<file path="src/rtl/key_sync_context_bank.sv">
// Multi-channel key/sync context store: loads 2*BLOCK_SIZE-byte key+sync words,
// serves one-cycle block reads and advances each channel's sync as a wide counter.
module key_sync_context_bank #(
  parameter int NUM_CH     = 4,
  parameter int CNT_W      = 16,
  parameter int CH_W       = (NUM_CH > 1) ? $clog2(NUM_CH) : 1,
  parameter int BLOCK_SIZE = 16
) (
  input  logic                      clk,
  input  logic                      rst,
  input  logic [16*BLOCK_SIZE-1:0]  key_and_sync_in_data,
  input  logic                      key_and_sync_in_valid,
  output logic                      key_and_sync_in_rdy,
  input  logic                      load_en,
  input  logic [CH_W-1:0]           load_ch,
  input  logic                      blk_req,
  input  logic [CH_W-1:0]           blk_ch,
  input  logic                      blk_advance,
  input  logic [NUM_CH-1:0]         irq_clr,
  output logic [8*BLOCK_SIZE-1:0]   key,
  output logic [8*BLOCK_SIZE-1:0]   sync,
  output logic                      out_vld,
  output logic                      out_err,
  output logic [NUM_CH-1:0]         ctx_vld,
  output logic [NUM_CH-1:0]         irq_status,
  output logic                      sync_overlapse_irq
);

  localparam int BLK_W = 8 * BLOCK_SIZE;

  logic [BLK_W-1:0]  r_key   [NUM_CH];
  logic [BLK_W-1:0]  r_sync  [NUM_CH];
  logic [CNT_W-1:0]  r_cnt   [NUM_CH];
  logic [NUM_CH-1:0] r_ctx_vld;
  logic [NUM_CH-1:0] r_irq;

  logic              r_vld_p1;
  logic              r_err_p1;
  logic [BLK_W-1:0]  r_key_p1;
  logic [BLK_W-1:0]  r_sync_p1;

  logic              w_act;
  logic              w_rd_hit;
  logic [BLK_W-1:0]  w_rd_key;
  logic [BLK_W-1:0]  w_rd_sync;
  logic [NUM_CH-1:0] w_ld;
  logic [NUM_CH-1:0] w_adv;
  logic [NUM_CH-1:0] w_ovf;

  function automatic logic [BLK_W-1:0] sync_inc(input logic [BLK_W-1:0] s);
    return s + BLK_W'(1);
  endfunction

  function automatic logic [CNT_W-1:0] cnt_inc(input logic [CNT_W-1:0] c);
    return c + CNT_W'(1);
  endfunction

  assign key_and_sync_in_rdy = load_en;
  assign w_act               = key_and_sync_in_valid & load_en;

  // Out-of-range channel indices match no slot, so they fall out as discards/errors.
  always_comb begin
    w_ld      = '0;
    w_adv     = '0;
    w_ovf     = '0;
    w_rd_hit  = 1'b0;
    w_rd_key  = '0;
    w_rd_sync = '0;
    for (int i = 0; i < NUM_CH; i++) begin
      w_ld[i]  = w_act && (load_ch == CH_W'(i));
      w_adv[i] = blk_req && blk_advance && (blk_ch == CH_W'(i)) && r_ctx_vld[i];
      w_ovf[i] = w_adv[i] && !w_ld[i] && (r_cnt[i] == '1);
      if (blk_req && (blk_ch == CH_W'(i)) && r_ctx_vld[i]) begin
        w_rd_hit  = 1'b1;
        w_rd_key  = r_key[i];
        w_rd_sync = r_sync[i];
      end
    end
  end

  // Stage p0 -> p1: context update and registered read response
  always_ff @(posedge clk or negedge rst) begin
    if (!rst) begin
      for (int i = 0; i < NUM_CH; i++) begin
        r_key[i]  <= '0;
        r_sync[i] <= '0;
        r_cnt[i]  <= '0;
      end
      r_ctx_vld <= '0;
      r_irq     <= '0;
      r_vld_p1  <= 1'b0;
      r_err_p1  <= 1'b0;
      r_key_p1  <= '0;
      r_sync_p1 <= '0;
    end else begin
      r_vld_p1  <= blk_req;
      r_err_p1  <= blk_req & ~w_rd_hit;
      r_key_p1  <= w_rd_key;
      r_sync_p1 <= w_rd_sync;
      for (int i = 0; i < NUM_CH; i++) begin
        if (w_ld[i]) begin
          r_key[i]     <= key_and_sync_in_data[BLK_W-1:0];
          r_sync[i]    <= key_and_sync_in_data[2*BLK_W-1:BLK_W];
          r_cnt[i]     <= '0;
          r_ctx_vld[i] <= 1'b1;
        end else if (w_adv[i]) begin
          r_sync[i] <= sync_inc(r_sync[i]);
          r_cnt[i]  <= cnt_inc(r_cnt[i]);
        end
        r_irq[i] <= (r_irq[i] & ~irq_clr[i]) | w_ovf[i];
      end
    end
  end

  assign key                = r_key_p1;
  assign sync               = r_sync_p1;
  assign out_vld            = r_vld_p1;
  assign out_err            = r_err_p1;
  assign ctx_vld            = r_ctx_vld;
  assign irq_status         = r_irq;
  assign sync_overlapse_irq = |r_irq;

endmodule

</file>
<file path="config.mk">
export PLATFORM = asap7
export DESIGN_NAME = key_sync_context_bank
export DESIGN_NICKNAME = d
export VERILOG_FILES = /design/src/rtl/key_sync_context_bank.sv
export SDC_FILE = /design/constraint.sdc
export NUM_CORES = 2
export LEC_CHECK = 0
export BUFFER_PORTS_ARGS = -buffer_cell BUFx2_ASAP7_75t_R
export CORE_ASPECT_RATIO = 0.5
export CORE_MARGIN = 1
export CORE_UTILIZATION = 39
export CORNER = BC
export CTS_CLUSTER_SIZE = 10
export DETAILED_ROUTE_END_ITERATION = 16
export GPL_TIMING_DRIVEN = 0
export SYNTH_ARGS = -nofsm -noshare
export SYNTH_HDL_FRONTEND = slang
export SYNTH_SLANG_ARGS = --single-unit
</file>
<file path="constraint.sdc">
# times in ps, capacitances in fF
create_clock -name clk -period 890 [get_ports clk]
set_input_delay 44.5 -clock clk [delete_from_list [all_inputs] [get_ports clk]]
set_output_delay 44.5 -clock clk [all_outputs]
set_load 0.5 [all_outputs]
</file>
==> run summary <==
====================================================================================================
Ratio of final minimum period to clock period                                                 0.5162
Quantity of I/O buffers inserted on ports                                                        537
Total routed wire length on the M2 layer                                                    12.63 mm
Clock Root Buffer                                                                            BUFx16f
Vias in the first global route                                                                 79265
Deepest level of the CTS H-tree                                                                    4
Drt drc                                                                                            0
Effective utilization at floorplan                                                            0.3926
Part of the Yosys area used for sequential elements                                           0.4968
Kind of start point of the critical path                                                  input port
Global placement routability congestion                                                       0.7604
Total count of max-transition violations in the final report                                       0
Routed wire length per instance                                                             3.797 um
Maximum number of pins on one net before global-route repair                                     124
Post-Place Setup Slack                                                                      505.8 ps
Peak supply drop                                                                            2.775 mV
CP Capture Type                                                                            async pin
Number of cell rows                                                                              134
Total Negative Setup Slacks                                                                     0 ps
Most area-hungry cell type in the Yosys netlist                                          DFFASRHQNx1
P_leak                                                                                      661.8 nW
Share of flip-flops with an asynchronous set or reset                                          1.000
Total count of hold-check failures in the final report                                             0
Number of buffers added for setup after CTS                                                        0
Number of distinct library cells after synthesis                                                  36
Final layout net count                                                                         10606
Core area                                                                               0.002632 mm^2
Primary FF master, synth                                                                 DFFASRHQNx1
Overall fraction of global-route tracks in use                                                0.1628
Wire length on M4                                                                           7.038 mm
FF-to-FF Start                                                                           r_sync[128]
First-pass GRT wire length                                                                  55.24 mm
Die width                                                                                   74.79 um
Netlist area before placement                                                           0.001033 mm^2
Mapped Cells                                                                                    6679
Layout cell share with drive strength beyond 1                                                0.3575
Clock-pin slew reported for the worst setup and hold paths after clock tree synthesis          10 ps
Number of failing setup endpoints in the final timing report                                       0
Smallest setup slack after layout                                                           430.6 ps
Die outline area                                                                        0.002872 mm^2
Worst hold path type                                                                    input port to flip-flop
Clock Skews                                                                                 11.31 ps
Result of the run                                                                          completed
Most used cells in the layout excluding fill and tap cells                              BUFx2 (2594), DFFASRHQNx1 (1354), TIEHIx1 (1354)
Ranking of synthesized cells by area                                                    DFFASRHQNx1 (50%), AO21x1 (8.0%), NOR2x1 (5.0%), OR4x1 (4.8%), OAI21x1 (4.5%)
Drt first pass iters                                                                               4
Routed WL                                                                                   40.81 mm
Total vias in the final route                                                                  94908
Maxcap violations                                                                                  0
Routed length on M3                                                                         18.89 mm
Antenna Cells                                                                                      0
Violation count after the first detailed-routing iteration                                      2906
Clock buffer count from CTS                                                                      161
IO Pins                                                                                          538
Beginning of the worst hold path                                                        key_and_sync_in_data[222]
Area growth from synthesis to layout                                                          29.25%
Synthesis warning total                                                                            1
Fin crit period                                                                             459.4 ps
Clock tree sinks                                                                                1354
Highest routed layer                                                                              M7
Data arrival time of the worst path                                                           573 ps
Pwr dens                                                                                6066 mW/mm^2
First element of the critical path                                                               rst
Tot Pwr                                                                                     8.101 mW
Max-slew headroom                                                                            0.02302
Slew at the pin closest to its max-slew limit                                               312.6 ps
CP Class                                                                                input port to async pin
Required time reported for the critical path endpoint                                        1004 ps
Floorplan die height                                                                        38.40 um
Number of filler instances in the final layout                                                 13546
Per-cell via count in the routed design                                                        8.831
Top-area cell type share of the netlist area                                                  0.4968
FF+latch count, synth                                                                           1354
Maximum frequency from static timing analysis                                               2177 MHz
Unrepaired setup endpoints after global routing                                                false
Most common library cell in the layout ignoring fill and taps                                  BUFx2
Clock tree from TritonCTS                                                                      built
Clock insertion delay at the later pin of the skew report                                     101 ps
Synthesized area per cell                                                                0.1547 um^2
Largest fanout of any net on the critical path                                                   110
Placed wire-length estimate                                                                 29.67 mm
Largest buffer count on any clock path                                                             4
Sum of overflow across all layers after global routing                                             0
Detail Route Antenna Nets                                                                          0
====================================================================================================
==> report_power, final <==
group          switching [mW]  internal [mW]
Sequential              0.531           2.48
Combinational           0.753          0.960
Clock                    1.02           2.35
Total                    2.31           5.79
==> routing by layer <==
metal  GRT usage  vias up
M1             -    30360
M2        0.3523    52781
M3        0.3175     9841
M4       0.08606     1698
M5       0.04416      222
M6      0.007319        6
M7             0        -
==> kinds of logic (layout without fill, tap and decap cells) <==
kind of cell | Yosys count | in the layout | share of synthesized area
AO/OA/AOI/OAI | 1831 | 1831 | 0.1964
buffers and inverters | 797 | 3108 | 0.04736
XOR/XNOR | 238 | 238 | 0.03694
AND/OR/NAND/NOR | 2458 | 2458 | 0.2225
flip-flops | 1354 | 1354 | 0.4968
other | 1 | 1354 | 0.00004233
==> metrics by stage <==
step | util | cells | instance area [um^2] | hold WS (ps)
3_3_place_gp | 0.4344 | 8973 | 1143 | 38.59
6_report | 0.5075 | 10747 | 1335 | 17.13
3_5_place_dp | 0.4364 | 8986 | 1149 | 39.01
5_1_grt | 0.5075 | 10747 | 1335 | 11.16
4_1_cts | 0.5073 | 10746 | 1335 | 0.02300
2_1_floorplan | - | 8032 | 1092 | 27.60
==> worst max-delay path, cell delays in order <==
cell	delay [ps]
BUFx2	10
BUFx2	12
BUFx2	12
BUFx2	12
BUFx8	15
BUFx2	12
BUFx2	38
BUFx24	36
BUFx16f	37
BUFx24	47
BUFx16f	39
==> synth_stat cells, types with 3 or more instances <==
library cell  count
XNOR2x2          40
OA211x2          61
AO22x1           47
AO222x2           3
AO32x1           14
OR5x1           216
OA222x2         256
NOR3x1           17
OR2x2           168
OR4x1           488
NOR2x1          585
BUFx2           468
INVx1           320
AO21x1          949
XOR2x2          198
DFFASRHQNx1    1354
OA21x2           45
NAND2x1         135
AND3x1          305
AOI211x1         23
AO221x1          10
OR3x1           399
AND2x2          137
AND4x1            5
AOI21x1          17
BUFx3             8
OAI21x1         401
==> area by class of cell <==
class	instances	area (um^2)	share of cell area
flip-flops and latches	1354	513.3	0.3843
multi-input cells	4527	471.0	0.3527
repair buffers	2141	160.6	0.1202
clock buffers	162	68.88	0.05157
tie cells	1354	59.22	0.04435
plain buffers	477	34.93	0.02616
inverters	320	14.00	0.01048
well taps	404	11.78	0.008821
clock inverters	8	1.823	0.001365
==> final timing paths <==
check                              end  slack (ps)  depth (start not counted)
max                        r_sync[285]         431                         11
min                        r_sync[222]          17                          6
max reg2reg                r_sync[223]         481                          8
min reg2reg                   key[109]          31                          1
max in group clk           r_sync[223]         481                          8
min in group asynchronous      key[30]          31                          7
==> registers in the layout (all words and copies together), names as in the netlist <==
name	flops
r_sync	512
out_vld	1
key	128
sync	128
ctx_vld	4
irq_status	4
r_cnt	64
r_key	512
out_err	1
==> timing repair <==
item                       4_1_cts  5_1_grt
setup endpoints to repair        0        0
gates resized for setup          0        0
hold endpoints to repair      1271        0
hold buffers                  1590        0
Power figures use the tool's default switching activity.
